`src/rtl/router_pkg.sv`:
```
// Shared router types and default sizing for the VC input buffer slice.
package router_pkg;
  localparam int ROUTER_FLITW    = 32;
  localparam int ROUTER_NUM_VCS  = 4;
  localparam int ROUTER_VC_DEPTH = 4;
  localparam int ROUTER_VCIDW    = $clog2(ROUTER_NUM_VCS);

  typedef logic [ROUTER_VCIDW-1:0] vc_id_t;
  typedef logic [ROUTER_FLITW-1:0] flit_t;
endpackage

```
`src/rtl/vc_fifo.sv`:
```
// Single-VC circular FIFO. Head entry, occupancy and non-empty flag are all
// registered. Pointers wrap explicitly so DEPTH need not be a power of two.
module vc_fifo
  import router_pkg::*;
#(
  parameter  int FLITW = ROUTER_FLITW,
  parameter  int DEPTH = ROUTER_VC_DEPTH,
  localparam int CNTW  = $clog2(DEPTH + 1),
  localparam int PTRW  = $clog2(DEPTH)
) (
  input  logic             clk,
  input  logic             reset,
  input  logic             push,
  input  logic [FLITW-1:0] push_data,
  input  logic             pop,
  output logic [FLITW-1:0] head,
  output logic             head_valid,
  output logic [CNTW-1:0]  count,
  output logic             full,
  output logic             popped
);
  logic [FLITW-1:0] mem_q [DEPTH];
  logic [PTRW-1:0]  wr_ptr_q, wr_ptr_d;
  logic [PTRW-1:0]  rd_ptr_q, rd_ptr_d;
  logic [CNTW-1:0]  count_q, count_d;
  logic             valid_q, valid_d;
  logic             do_push, do_pop;

  // Full is judged on the pre-edge count: a pop in the same cycle does not
  // make room for the incoming flit.
  always_comb begin
    do_push  = push && (count_q != CNTW'(DEPTH));
    do_pop   = pop && valid_q;
    wr_ptr_d = wr_ptr_q;
    rd_ptr_d = rd_ptr_q;
    count_d  = count_q;
    if (do_push) wr_ptr_d = (wr_ptr_q == PTRW'(DEPTH - 1)) ? '0 : wr_ptr_q + 1'b1;
    if (do_pop)  rd_ptr_d = (rd_ptr_q == PTRW'(DEPTH - 1)) ? '0 : rd_ptr_q + 1'b1;
    case ({do_push, do_pop})
      2'b10:   count_d = count_q + 1'b1;
      2'b01:   count_d = count_q - 1'b1;
      default: count_d = count_q;
    endcase
    valid_d = (count_d != '0);
  end

  always_ff @(posedge clk or negedge reset) begin
    if (!reset) begin
      wr_ptr_q <= '0;
      rd_ptr_q <= '0;
      count_q  <= '0;
      valid_q  <= 1'b0;
    end else begin
      wr_ptr_q <= wr_ptr_d;
      rd_ptr_q <= rd_ptr_d;
      count_q  <= count_d;
      valid_q  <= valid_d;
    end
  end

  always_ff @(posedge clk) begin
    if (do_push) mem_q[wr_ptr_q] <= push_data;
  end

  assign head       = mem_q[rd_ptr_q];
  assign head_valid = valid_q;
  assign count      = count_q;
  assign full       = (count_q == CNTW'(DEPTH));
  assign popped     = do_pop;
endmodule

```
`src/rtl/vc_input_buffer.sv`:
```
// Per-port input buffer: steers link flits into per-VC FIFOs, exposes each
// VC head, returns one credit per dequeued flit and flags dropped flits.
module vc_input_buffer
  import router_pkg::*;
#(
  parameter  int FLITW    = ROUTER_FLITW,
  parameter  int NUM_VCS  = ROUTER_NUM_VCS,
  parameter  int VC_DEPTH = ROUTER_VC_DEPTH,
  localparam int VCIDW    = $clog2(NUM_VCS),
  localparam int CNTW     = $clog2(VC_DEPTH + 1)
) (
  input  logic               clk,
  input  logic               reset,
  input  logic               in_valid,
  input  logic [FLITW-1:0]   in_flit,
  input  logic [VCIDW-1:0]   in_vc,
  input  logic [NUM_VCS-1:0] deq,
  output logic [NUM_VCS-1:0] head_valid,
  output logic [FLITW-1:0]   head_flit [NUM_VCS],
  output logic [CNTW-1:0]    vc_count [NUM_VCS],
  output logic [NUM_VCS-1:0] credit_out,
  output logic               overflow_err
);
  logic [NUM_VCS-1:0] push, full, popped;
  logic [NUM_VCS-1:0] credit_q, credit_d;
  logic               ovf_q, ovf_d;
  logic               vc_ok;

  // Out-of-range VC ids (possible when NUM_VCS is not a power of two) are
  // treated like a full VC: dropped and flagged.
  always_comb begin
    vc_ok = (int'(in_vc) < NUM_VCS);
    push  = '0;
    for (int v = 0; v < NUM_VCS; v++) begin
      if (in_valid && vc_ok && (int'(in_vc) == v)) push[v] = 1'b1;
    end
    ovf_d = ovf_q;
    if (in_valid && (!vc_ok || |(push & full))) ovf_d = 1'b1;
    credit_d = popped;
  end

  always_ff @(posedge clk or negedge reset) begin
    if (!reset) begin
      credit_q <= '0;
      ovf_q    <= 1'b0;
    end else begin
      credit_q <= credit_d;
      ovf_q    <= ovf_d;
    end
  end

  for (genvar v = 0; v < NUM_VCS; v++) begin : g_vc
    vc_fifo #(
      .FLITW (FLITW),
      .DEPTH (VC_DEPTH)
    ) u_fifo (
      .clk        (clk),
      .reset      (reset),
      .push       (push[v]),
      .push_data  (in_flit),
      .pop        (deq[v]),
      .head       (head_flit[v]),
      .head_valid (head_valid[v]),
      .count      (vc_count[v]),
      .full       (full[v]),
      .popped     (popped[v])
    );
  end

  assign credit_out   = credit_q;
  assign overflow_err = ovf_q;
endmodule

```
`config.mk`:
```
export PLATFORM = ihp-sg13g2
export DESIGN_NAME = vc_input_buffer
export DESIGN_NICKNAME = d
export VERILOG_FILES = /design/src/rtl/router_pkg.sv /design/src/rtl/vc_fifo.sv /design/src/rtl/vc_input_buffer.sv
export SDC_FILE = /design/constraint.sdc
export NUM_CORES = 1
export LEC_CHECK = 0
export BUFFER_PORTS_ARGS = -buffer_cell sg13g2_buf_2
export CAP_MARGIN = 20
export CORE_ASPECT_RATIO = 1.4
export CORE_UTILIZATION = 50
export DETAILED_ROUTE_END_ITERATION = 7
export HOLD_SLACK_MARGIN = 0.15
export PLACE_DENSITY_LB_ADDON = 0.1
export REMOVE_ABC_BUFFERS = 1
export SLEW_MARGIN = 10
export SYNTH_ARGS = -nofsm -noshare
export SYNTH_HDL_FRONTEND = slang
export SYNTH_SLANG_ARGS = --single-unit
```
`constraint.sdc`:
```
create_clock -name clk -period 2.3 [get_ports clk]
set_input_delay 0 -clock clk [delete_from_list [all_inputs] [get_ports clk]]
set_output_delay 0 -clock clk [all_outputs]
set_load 0.02 [all_outputs]
```
== Word level (Yosys, flattened, before mapping) ==
Memory sizes are Yosys's and may differ from the RTL's.
Cells that the tools add are included.

* Register bits after elaboration: 37
* Memories: 4
* Word-level logic and storage cells: 109
* Output and inout bits: 149
* Input bits: 41
* Memory bits (writable): 512

* Mux-type cells: 24
* Bitwise gates (word level): 1
* Eq/ne operators: 27
* Reduce and logical (&&, ||, !) cells: 19
* Add/sub/neg operators: 16

{| class="wikitable"
|+ Memories
! memory !! depth !! bits a word !! read ports !! clocked after Yosys merged registers in !! write ports !! line !! source
|-
| g_vc[0].u_fifo.mem_q || 4 || 32 || 1 || 0 || 1 || vc_fifo.sv:22 || <nowiki>logic [FLITW-1:0] mem_q [DEPTH];</nowiki>
|-
| g_vc[1].u_fifo.mem_q || 4 || 32 || 1 || 0 || 1 || vc_fifo.sv:22 ||
|-
| g_vc[2].u_fifo.mem_q || 4 || 32 || 1 || 0 || 1 || vc_fifo.sv:22 ||
|-
| g_vc[3].u_fifo.mem_q || 4 || 32 || 1 || 0 || 1 || vc_fifo.sv:22 ||
|}

{| class="wikitable"
|+ Operators by type and width
! cell !! number
|-
| $eq A2 B2 Y1 const B || 14
|-
| $pmux W3 S2 || 4
|-
| $add A2 B1 Y2 const B || 8
|-
| $mux W2 || 8
|-
| $logic_and A1 B1 Y1 || 13
|-
| $add A3 B1 Y3 const B || 4
|-
| $eq A3 B3 Y1 const B || 4
|-
| $mux W1 || 12
|-
| $ne A3 B3 Y1 const B || 4
|-
| $reduce_bool A3 Y1 || 4
|-
| $sub A3 B1 Y3 const B || 4
|-
| $eq A2 B1 Y1 const B || 5
|-
| $and A4 B4 Y4 || 1
|-
| $reduce_or A4 Y1 || 1
|-
| $logic_not A2 Y1 || 1
|}

== Depth between registers and ports, before layout ==
Gate-level depths: netlist of run 1.

* Word-level depth: 7
* Mapped depth: 9
* Depth with buffers taken out: 5

== Hierarchy ==
From an unflattened synthesis of run 1, not the netlist that was laid out.

* Cell total of the unflattened synthesis: 1474
* Area, all modules: 44682.9 µm²

{| class="wikitable"
|+ By module, submodules not included
! module !! sequential area each (µm²) !! instances !! area an instance (µm²) !! cells an instance
|-
| vc_fifo (g_vc[1].u_fifo ...) || 6662.5 || 3 || 11078.7 || 364
|-
| vc_fifo (g_vc[0].u_fifo) || 6662.5 || 1 || 11076.8 || 365
|-
| vc_input_buffer || 244.9 || 1 || 370.1 || 17
|}

== Worst setup path after synthesis of run 1 ==
No wires, ideal clock.

* Path kind: register to register
* Start: register g_vc[3].u_fifo.count_q[0]
* End: memory g_vc[3].u_fifo.mem_q[3][10] in the netlist's numbering
* Cell stages (with the launch flop): 9
* Library setup time: 0.122 ns
* Slack: 1.142 ns
* Data required time: 2.178 ns
* Arrival: 1.035 ns
* Period minus slack after synthesis: 1.158 ns
* Path buffers: 4
* Path through: dfrbpq_1 buf_4 nor2_1 a21oi_2 buf_8 and3_1 buf_8 buf_8 mux2_1

* Longest elaborated chain between the ends: 4

{| class="wikitable"
|+ RTL lines
! what !! line !! source
|-
| from (decl) || vc_fifo.sv:25 || <nowiki>logic [CNTW-1:0] count_q, count_d;</nowiki>
|-
| from (signal assigned) || vc_fifo.sv:56 || <nowiki>count_q <= count_d;</nowiki>
|-
| $ne A3 B3 Y1 || vc_fifo.sv:32 || <nowiki>do_push = push && (count_q != CNTW'(DEPTH));</nowiki>
|-
| $logic_and A1 B1 Y1 || vc_fifo.sv:32 ||
|-
| $mux W1 || vc_fifo.sv:62 || <nowiki>if (do_push) mem_q[wr_ptr_q] <= push_data;</nowiki>
|-
| $mux W1 (implied by the code) || vc_fifo.sv:62 ||
|-
| to (decl) || vc_fifo.sv:22 ||
|}

Every way passes these cells.

== Final worst setup path of run 1 ==
* Start: input port in_vc[1]
* End: memory g_vc[0].u_fifo.mem_q[2][7] in the netlist's numbering

* Longest elaborated chain between the ends: 6

{| class="wikitable"
|+ RTL lines
! what !! line !! source
|-
| from (decl) || vc_input_buffer.sv:16 || <nowiki>input logic [VCIDW-1:0] in_vc,</nowiki>
|-
| $logic_not A2 Y1 || vc_input_buffer.sv:35 || <nowiki>if (in_valid && vc_ok && (int'(in_vc) == v)) push[v] = 1'b1;</nowiki>
|-
| $logic_and A1 B1 Y1 || vc_input_buffer.sv:35 ||
|-
| $mux W1 || vc_input_buffer.sv:35 ||
|-
| $logic_and A1 B1 Y1 || vc_fifo.sv:32 ||
|-
| $mux W1 || vc_fifo.sv:62 ||
|-
| $mux W1 (implied by the code) || vc_fifo.sv:62 ||
|-
| to (decl) || vc_fifo.sv:22 ||
|}

Every way passes these cells.

==> results of run 1 <==
-- metal layers --
layer   wire, microns  vias up  GRT usage
Metal2          43600     6396      0.230
Metal3          38700      130      0.160
Metal5              0        -          0
Metal1              -     7344          -
Metal4           1040        0    0.00143
-- cell type report --
class / count / area (sq um) / share of cell area
tie cells: 512 / 3720 / 0.0677
multi-input cells: 782 / 15700 / 0.287
repair buffers: 432 / 4030 / 0.0735
flip-flops and latches: 549 / 26900 / 0.490
inverters: 13 / 72.6 / 0.00132
clock buffers: 98 / 4420 / 0.0806
-- flip-flops by register name (all words and copies together) (netlist names) --
register and flops:
g_vc.u_fifo.wr_ptr_q 8, credit_out 4, g_vc.u_fifo.mem_q 512, g_vc.u_fifo.count 12
overflow_err 1, g_vc.u_fifo.head_valid 4, g_vc.u_fifo.rd_ptr_q 8
-- cell families after synthesis --
logic type / Yosys count / share of synthesized area
AO/OA/AOI/OAI: 27 / 0.00665
XOR/XNOR: 28 / 0.00893
buffers and inverters: 211 / 0.0638
flip-flops: 549 / 0.591
multiplexers: 640 / 0.311
other: 1 / 0.000159
AND/OR/NAND/NOR: 87 / 0.0185
-- final timing paths --
kind / startpoint / end / slack, ns / cells past startpoint
worst max-delay path: in_vc[1] / g_vc[0].u_fifo.mem_q[2][7] / 0.17 / 8
worst min-delay path: in_flit[24] / g_vc[1].u_fifo.mem_q[1][24] / 0.24 / 3
worst max register to register: g_vc[0].u_fifo.count[0] / g_vc[0].u_fifo.mem_q[2][7] / 0.60 / 5
worst min register to register: g_vc[2].u_fifo.mem_q[2][13] / g_vc[2].u_fifo.mem_q[2][13] / 0.31 / 1
max in group asynchronous: reset / g_vc[1].u_fifo.head_valid / 1.51 / 4
min in group asynchronous: reset / overflow_err / 0.25 / 2
-- power groups by stage --
stage                     clock (mW)  sequential (mW)  combinational, mW
final                           9.10             21.0               11.2
after global routing            9.52             21.4               12.1
after CTS                       9.18             21.1               11.5
after detailed placement           0             21.2               11.3
after global placement             0             21.0               11.2
after floorplan                    0             21.0               7.48
-- per-stage QoR --
stage,hold slack (ns),cells,utilization
finish,0.241,2386,0.607
floorplan,0.0970,1856,-
CTS,0.183,2386,0.607
global route,0.194,2386,0.607
detailed placement,0.209,2244,0.550
global placement,0.208,2244,0.550
-- cell usage in the layout, fill, tap and decap left out --
cell and count:
a21o_1 3, a21oi_1 4, a21oi_2 3, a221oi_1 4
a22oi_1 5, and2_1 3, and3_1 5, and4_1 3
buf_1 159, buf_16 97, buf_2 216, buf_4 12
buf_8 2, dfrbpq_1 549, dlygate4sd3_1 44, inv_1 12
inv_2 1, mux2_1 512, mux4_1 128, nand2_1 19
nand2_2 1, nand2b_1 2, nand2b_2 1, nand3_1 8
nand3b_1 8, nand4_1 8, nor2_1 8, nor2_2 3
nor2b_1 4, nor3_1 8, nor4_1 5, o21ai_1 8
or3_1 1, tiehi 512, xnor2_1 24, xor2_1 4
-- worst max-delay path, cell delays in order --
cell and delay [ns]:
dlygate4sd3_1 0.36, buf_2 0.10, nand2b_2 0.12, dlygate4sd3_1 0.43, nor2_2 0.17, nand4_1 0.68, buf_2 0.31, mux2_1 0.17
==> run summary, run 1 <==
The run gives 31.7 mW as the internal power component. Pin placement for this block handled 190 I/O pins. The worst hold path belongs to the class primary input to flip-flop. The die covers 114000 sq um. Synthesis handed over a netlist of 1543 instances.

TritonCTS built the clock tree. Entering global routing, the biggest net connects 17 pins. In the routed design, unresolved DRC markers number 0. Setup repair after global routing left no endpoint under its margin.

STA classifies the critical path endpoint as a flip-flop. From left edge to right edge, the die measures 290 microns. Counting flops and latches in the post-synthesis netlist gives 549. The total of buffers placed on input and output ports works out to 189. STA puts the critical path data arrival time at 2.34 ns. Before antenna repair, the detailed router went through 4 iterations. The mapped netlist covers 45500 sq um. At the end of routability-driven placement, the weighted congestion stood at 0.511. The design received a total of 0 well taps at floorplan. The final route contains 13.9k vias.

Main flop type after synthesis: dfrbpq_1. Measured along the y axis, the die boundary spans 392 microns. The critical path is of the primary input to flip-flop type.

The highest net fanout along the worst path works out to 8. The synthesized netlist contains 35 unique library cells. The tool flagged a number of max-cap violations equal to 0.

By count the netlist is led by 549 x dfrbpq_1, 512 x mux2_1, 128 x mux4_1. The clock net in this run drives a total of 549 sinks. The synthesized area per cell works out to 29.5 sq um.

The total leakage power came out at 2660 nW. The maximum buffer depth of the clock tree is 3, and the routed length per placed instance is 34.9 microns. The run gives 1 as the count of synthesis-stage warnings from yosys.

The share of the synthesized area in the top cell type was 0.591; the total power divided by cell area was 753 nW/um^2. At the pin with the least slew margin, the transition time is 0.767 ns. The global-route wire length before repair is 124000 microns. In the post-synthesis netlist, the biggest area contributors are dfrbpq_1 59%, mux2_1 20%, mux4_1 11%.

Summing all placed instances gives a cell area of 49700 sq um. The CTS buffer count came out at 86. Fraction of layout cells with a size suffix above 1: 0.141. The run finished, with violations left. The total power is 41.3 mW, and the total net switching power is 9.66 mW. The clock reaches the later pin of the worst-skew pair after 0.33 ns.

The via count of the first global-routing pass is 15.7k. The area of the core was 90400 sq um; the number of buffers inserted to repair setup after CTS was 0. The total count of hold-check failures in the final report was 0; the placement row count was 94.

The synthesized design spends more area on one cell type than any other, namely dfrbpq_1. The launching element type of the critical path is a primary input. The count of final max-slew check failures came out at 0. The clock-pin slew reported for the worst setup and hold paths after clock tree synthesis is 0.02 ns, and the shortest clock period the worst path allows after layout is 2.13 ns.

The proportion of total power due to net switching is 0.234, and the overall routing resource usage is 0.0962. The deepest level of the CTS H-tree is 4. After global routing the overflow that remains totals 0. Dividing the detail-routed via count by the number of cells gives 5.81. The share of the clock period used by the worst path is 0.928. The starting utilization of the core area was 0.504; the clock power share was 0.220.

The tools report the setup slack after placement as 0.583 ns. The worst vdd rail ir drop is 7.53 mV. The run gives 0 as the post-cts repair resize count. In the post-synthesis netlist, the cell with the most instances is dfrbpq_1.

The sequential share of power was 0.509; the final worst setup slack was 0.166 ns. The run gives 83400 microns as the final routed wirelength across all metal layers. The checks that failed: max-fanout violations. CTS placed an instance of buf_16 at the clock tree root.

The initial antenna violation count was 0. With fillers left out, the area of the finished cells amounts to 54900 sq um. For this run, the top clock speed supported by timing is 469 MHz.

Once detailed placement completed, the half-perimeter wirelength came to 62700 microns. The tools report the sequential element share of the synthesized area as 0.591. The tools report the max-fanout violation count as 1. Between clock sinks in the finished design, the worst skew comes to 0.00621 ns. The post-layout net count was 2417; the number of buffers inserted for hold repair after clock tree synthesis was 44. The endpoint required time on the critical path is 2.51 ns. The total of endpoints with negative setup slack in the final report is 0, and the headroom to the max-slew limit is 0.694. The number of antenna cells inserted was 0. The detailed router's first-iteration violation count came out at 554.

The filler cell count in the final layout was 4220. From synthesis to final layout, the design area changed by 20.5%. The part of the total power dissipated in combinational logic was 0.271. The run gives 0 as the count of nets left with antenna violations after detail routing.

The summed negative setup slack over all endpoints was 0 ns.
Power figures use the tool's default switching activity.
==> run 2, diff against run 1 <==
Settings changed: BUFFER_PORTS_ARGS -buffer_cell sg13g2_buf_2 to not set, DONT_BUFFER_PORTS set to 1.
==> run summary, run 2 (synthesized netlist as in run 1, its figures left out) <==
The proportion of total power due to net switching was 0.234. Total die area: 114000 sq um. Summing all non-filler instances in the final layout gives an area of 53200 sq um.

Data on the critical path is required at its endpoint by 2.51 ns. The tools report the total congestion overflow as 0. The worst vdd rail ir drop is 14.3 mV, and the count of final max-slew check failures is 0. The tools report the starting utilization of the core area as 0.504.

The worst reg2reg path depth was 6; the count of nets left with antenna violations after detail routing was 0. The total leakage power is 2750 nW, and the headroom to the max-slew limit is 0.792. Routability-driven placement finished with a final weighted congestion of 0.509. Pin placement for this block handled 190 I/O pins. For the count of max-cap constraint violations, the log shows 0. Deepest level of the CTS H-tree: 4. Total power divided by cell area: 750 nW/um^2. TritonCTS built the clock tree. Once the clock tree was built, the resizer swapped 0 gates to a different size. From left edge to right edge, the die measures 290 microns. Excluding fillers, the count of instances in the completed layout stands at 2209. The top cell types in the final layout, fill and taps aside, are 549 x dfrbpq_1, 512 x mux2_1, 512 x tiehi, 184 x buf_1, 128 x mux4_1. The share of the clock period used by the worst path came out at 0.909. The longest clock path from root to sink contains 3 buffers. The via count of the first global-routing pass is 14.6k, and the post-layout net count is 2240.

The origin of the worst setup path was in_vc[0]. Total of endpoints with negative setup slack in the final report: 0. The detailed router's first-iteration violation count was 604; the filler cell count in the final layout was 4220. In the routed design, unresolved DRC markers number 0. The clock power share came out at 0.229. The number of clock buffers added by TritonCTS is 86. The detailed router placed 13.3k vias in this run. Setup total negative slack on the finished layout was measured at 0 ns. The source of the worst register-to-register timing path is g_vc[2].u_fifo.count[0]. After clock tree synthesis, the clock-pin slew on the worst setup and hold paths is 0.02 ns. For the total count of hold-check failures in the final report, the log shows 0. The internal power of the cells totals 30.5 mW. In this run the worst path has a maximum fanout of 8. The final routed wirelength across all metal layers came out at 85000 microns. Clock latency on the worst-skew pair: 0.33 ns. The shortest clock period the worst path allows after layout was 2.09 ns; the max-fanout violation count was 1. The number of tapcells is 0, and the number of flip-flops under the largest register name is 512. The checks that failed: max-fanout violations. STA classifies the critical path startpoint as a primary input. For the pin with the worst max-slew slack, the measured transition is 0.521 ns. The critical path is of the primary input to flip-flop type. The initial antenna violation count is 0. Summed over all nets, the switching power comes to 9.35 mW. STA classifies the critical path endpoint as a flip-flop. The library cell used most frequently in the layout, excluding fill and tap cells, is dfrbpq_1. After floorplanning, the core was sized to cover 90400 sq um. CTS placed an instance of buf_16 at the clock tree root.

The flow ran to the end, but the final reports show violations. The first global-routing pass estimated 120000 microns of wire. The number of buffers inserted to repair setup after CTS is 0. Part of the total power dissipated in combinational logic: 0.242. The run gives 0.41 ns as the register-to-register path setup slack. The worst hold path belongs to the class primary input to flip-flop. The first detailed-routing pass took 4 iterations. The number of sinks handled by clock tree synthesis was 549; the total half-perimeter wirelength after legalization and detailed placement was 59700 microns. Setup repair after global routing left no endpoint under its margin. Between clock sinks in the finished design, the worst skew comes to 0.0104 ns. The sequential share of power came out at 0.530. In the final layout, flip-flops and latches occupy 26900 sq um.

From synthesis to final layout, the design area changed by 16.8%. The tools report the critical path endpoint as g_vc[2].u_fifo.mem_q[1][20]. Dividing the detail-routed wire length by the instance count gives 38.5 microns.

The overall routing resource usage is 0.0941. The worst register-to-register path ends at g_vc[2].u_fifo.mem_q[1][20]. The register with the highest flop count was g_vc.u_fifo.mem_q.

Data arrives at the worst endpoint at 2.30 ns. Placement row count: 94. The run gives 0 as the number of antenna cells inserted.

The maximum achievable frequency came out at 478 MHz. The total instance count after detailed placement came out at 1990. Area used by multi-input combinational logic: 15700 sq um. The fraction of layout cells with a size suffix above 1 works out to 0.0602. In the routed layout, each cell is associated on average with a via count of 6.03.

Entering global routing, the biggest net connects 38 pins. The total of buffers placed on input and output ports is 0, and the vertical extent of the die is 392 microns. The tools report the area of placed instances as 47500 sq um.
## run 2: cell types whose count changed in the layout (fill, tap and decap cells not counted)
cell,delta
buf_1,+25
buf_2,-195
buf_4,-11
buf_8,+3
dlygate4sd3_1,+1
## run 2: cell type report
type / count / share of cell area
Inverter: 13 / 0.00136
Clock buffer: 98 / 0.0832
Sequential cell: 549 / 0.506
Tie cell: 512 / 0.0699
Timing Repair Buffer: 255 / 0.0445
Multi-Input combinational cell: 782 / 0.296
## run 2: worst min-delay path by stage
stage	start	end	slack, ns	cells after the start
after floorplan	reset	credit_out[0]	0.1	0
after global placement	reset	g_vc[1].u_fifo.count[1]	0.11	0
after detailed placement	reset	g_vc[1].u_fifo.count[1]	0.11	0
after CTS	deq[2]	g_vc[2].u_fifo.rd_ptr_q[0]	0.20	3
after global routing	in_flit[16]	g_vc[3].u_fifo.mem_q[2][16]	0.15	2
final	in_flit[16]	g_vc[3].u_fifo.mem_q[2][16]	0.21	2
## run 2: critical path: stages
cell and delay, ns:
dlygate4sd3_1 0.40, buf_1 0.16, nand3b_1 0.32, a21oi_2 0.24, nand3b_1 0.50, buf_2 0.27
buf_1 0.22, mux2_1 0.18
## run 2: metrics by stage
stage | utilization | setup slack [ns] | power [mW] | hold WS (ns)
2_1_floorplan | - | 0.0491 | 28.5 | 0.0970
3_3_place_gp | 0.525 | 0.406 | 30.7 | 0.110
3_5_place_dp | 0.525 | 0.370 | 30.9 | 0.115
4_1_cts | 0.582 | 0.315 | 40.2 | 0.201
5_1_grt | 0.588 | 0.0846 | 41.4 | 0.152
6_report | 0.588 | 0.209 | 39.9 | 0.206
## run 2: power groups by stage
stage	logic (mW)	clock network, mW	registers [mW]
4_1_cts	9.85	9.18	21.2
2_1_floorplan	7.48	0	21.0
3_5_place_dp	9.63	0	21.3
3_3_place_gp	9.56	0	21.1
6_report	9.64	9.11	21.1
5_1_grt	10.4	9.52	21.5
## run 2: what timing repair did
action,4_1_cts,5_1_grt
endpoints found under the setup margin,0,0
endpoints found under the hold margin,586,2
hold buffers,43,2
## run 2: metal layers
metal | GRT usage | vias to the layer above | wire length, microns
Metal2 | 0.224 | 6213 | 44600
Metal5 | 0 | - | 6
Metal1 | - | 7006 | -
Metal4 | 0.000150 | 2 | 735
Metal3 | 0.158 | 108 | 39700
==> run 3, diff against run 2 <==
Settings changed: CORE_MARGIN set to 25.
==> run summary, run 3 (synthesized netlist as in run 1, its figures left out) <==
Setup violations remaining at the end of the flow were counted as 0. In the layout the commonest cells are 549 x dfrbpq_1, 512 x mux2_1, 512 x tiehi, 155 x buf_1, 128 x mux4_1. The tools report the part of the total power dissipated in combinational logic as 0.243.

TritonCTS built the clock tree. The fraction of layout cells with a size suffix above 1 was 0.0690; the number of antenna cells inserted was 0. The congestion estimate from routability-driven global placement came to 0.516. Cell internal power was estimated by the tool at 30.5 mW. In the final design database the tool counted 2233 nets.

The logs give 124000 sq um for the total die area and 0 for the total congestion overflow. The total of buffers placed on input and output ports was 0. Across the run, the number of max-cap violations was 0. The routed design could run at a clock period as short as 1.97 ns.

The tools report the clock power share as 0.228. From bottom edge to top edge, the die measures 407 microns. The number of detailed-routing iterations run before antenna repair came out at 4. The count of buffer and inverter cells on the critical path came out at 3. The tools report the launching element type of the critical path as a primary input. From synthesis to final layout, the design area changed by 16.9%. The worst register-to-register path begins at g_vc[1].u_fifo.count[0]. The clock-pin slew reported for the worst setup and hold paths after clock tree synthesis works out to 0.02 ns. For the final cell count without fillers, the log shows 2202. The routed length per placed instance came out at 39.0 microns. The total half-perimeter wirelength after legalization and detailed placement was 60700 microns. Most common cell after layout, fill and taps aside: dfrbpq_1. The class of the worst hold path is primary input to flip-flop. The detailed router's first-iteration violation count is 534. The H-tree was split into 4 levels. The tree built by TritonCTS fans out to 549 sinks.

The delay of the slowest critical-path stage is 0.61 ns, and the area of placed instances is 47500 sq um. Type of the worst setup path: primary input to flip-flop. The tools report the endpoint with the worst hold slack as g_vc[2].u_fifo.mem_q[3][20].

The register with the highest flop count is g_vc.u_fifo.mem_q. The run gives 45000 microns as the wire length on Metal2. The total leakage power is 2750 nW, and the global-route wire length before repair is 121000 microns.

Setup slack after placement: 0.403 ns. Entering global routing, the biggest net connects 38 pins. The worst hold path begins at in_flit[20].

The largest individual stage delay along the critical path comes from the cell nand3b_1. Broken down by cell family, the worst path's largest delay share belongs to simple AND/OR/NAND/NOR gates. For the endpoint required time on the critical path, the log shows 2.51 ns. Endpoint type of the worst setup path: a flip-flop. CTS placed an instance of buf_16 at the clock tree root. Setup repair after global routing left no endpoint under its margin.

Dividing total power by cell area gives a power density of 750 nW/um^2. The run gives 0.734 as the headroom to the max-slew limit. Derived from the worst setup path, the maximum achievable clock frequency is 506 MHz. Count of final max-slew check failures: 0.

The mean number of vias per cell is 5.99. The die is 305 microns wide. The highest net fanout along the worst path was 8.

The proportion of total power due to net switching was 0.235; the number of tapcells was 0. The max-fanout violation count is 1. The overall routing resource usage is 0.0868. For this design the total switching power over the nets is 9.37 mW.

The logs give 2.18 ns for the endpoint arrival time on the critical path and 0.504 for the starting utilization of the core area. The flow ran to the end, but the final reports show violations. Setup total negative slack on the finished layout was measured at 0 ns. Clock skew on the completed layout was measured at 0.00549 ns.

The CTS buffer count was 86; the register-to-register path setup slack was 0.46 ns. The worst-case IR drop observed on VDD is 11.1 mV. The initial antenna violation count was 0; the area of the core was 90400 sq um.

The final routed wirelength across all metal layers is 85900 microns. The worst hold path was traced through 2 stages. The post-route standard cell area excluding fillers was 53200 sq um. Pin placement for this block handled 190 I/O pins. The floorplan has 94 rows.

The filler cell count in the final layout was 4253; the maximum buffer depth of the clock tree was 3. Walking the worst path, the cells encountered are dlygate4sd3_1 -> buf_1 -> nand3b_1 -> a21oi_2 -> nand3b_1 -> buf_2 -> mux2_1. The logs give 0 for the post-detailed-route DRC marker count and 13.2k for the via total after detailed routing. The number of setup buffers added after CTS is 0. Summed over all nets, wire length on Metal4 after detailed routing comes to 893 microns.

The number of flip-flops under the largest register name was 512; the sum of Metal3 wire segment lengths after detailed routing was 40100 microns. The total count of hold-check failures in the final report came out at 0. Setup slack on the critical path of the routed design comes to 0.326 ns.

The sequential share of power came out at 0.529. The later pin in the worst-skew pair is clocked with a latency of 0.33 ns. In this design, the critical path's most frequently occurring cell is nand3b_1. For the via count of the first global-routing pass, the log shows 14.6k. Once placement completed, the tool counted placed cells totaling 1981. The most critical setup path has its startpoint at in_vc[0]. The checks that failed: max-fanout violations.

The endpoint of the worst register-to-register path is g_vc[1].u_fifo.mem_q[2][18]. The detail route stage leaves a number of antenna-violating nets equal to 0. The worst reg2reg path depth works out to 5. At the pin with the least slew margin, the transition time is 0.667 ns. The share of the clock period used by the worst path is 0.858.
[run 3: cell count changes in the layout (fill, tap and decap cells not counted), sizes merged]
| cell | change |
|---|---|
| buf | -10 |
| dlygate4sd3 | +3 |
[run 3: through the flow]
step	power (mW)	hold WS [ns]	utilization
6_report	39.9	0.205	0.589
5_1_grt	41.6	0.164	0.589
4_1_cts	40.3	0.216	0.582
3_5_place_dp	31.0	0.115	0.525
3_3_place_gp	30.8	0.116	0.525
2_1_floorplan	28.5	0.0970	-
[run 3: repair_timing]
item                                    4_1_cts  5_1_grt
endpoints found under the setup margin        0        0
resized for setup                             0        0
hold endpoints to repair                    586        5
hold buffers                                 43        5
[run 3: layer usage]
layer,global-route usage,part of all wire,vias up
Metal5,0,0,-
Metal4,0,0.010,0
Metal3,0.146,0.47,75
Metal2,0.207,0.52,6146
Metal1,-,-,6963
[run 3: area by class of cell]
type	count	area [sq um]	area share
Clock buffer	98	4420	0.0831
Inverter	13	72.6	0.00136
Multi-Input combinational cell	782	15700	0.295
Sequential cell	549	26900	0.505
Tie cell	512	3720	0.0698
Timing Repair Buffer	248	2410	0.0453
[run 3: power by group through the flow]
stage                     Clock, mW  Sequential, mW  Combinational (mW)
after floorplan                   0            21.0                7.48
after global placement            0            21.2                9.66
after detailed placement          0            21.3                9.72
after CTS                      9.17            21.2                9.95
after global routing           9.54            21.5                10.5
final                          9.11            21.1                9.69
[run 3: worst max path at each step]
stage	endpoint	slack (ns)	cells past startpoint
after floorplan	g_vc[0].u_fifo.mem_q[0][0]	0.05	4
after global placement	g_vc[1].u_fifo.mem_q[2][22]	0.43	5
after detailed placement	g_vc[1].u_fifo.mem_q[2][18]	0.40	5
after CTS	g_vc[1].u_fifo.mem_q[2][17]	0.39	5
after global routing	g_vc[1].u_fifo.mem_q[2][17]	0.18	7
final	g_vc[1].u_fifo.mem_q[2][18]	0.33	7
[run 3: worst register-to-register path: stages (launching register included)]
cell and delay [ns]:
dfrbpq_1 0.31, nor2_1 0.14, a21oi_2 0.19, nand3b_1 0.61, buf_2 0.30, mux2_1 0.17
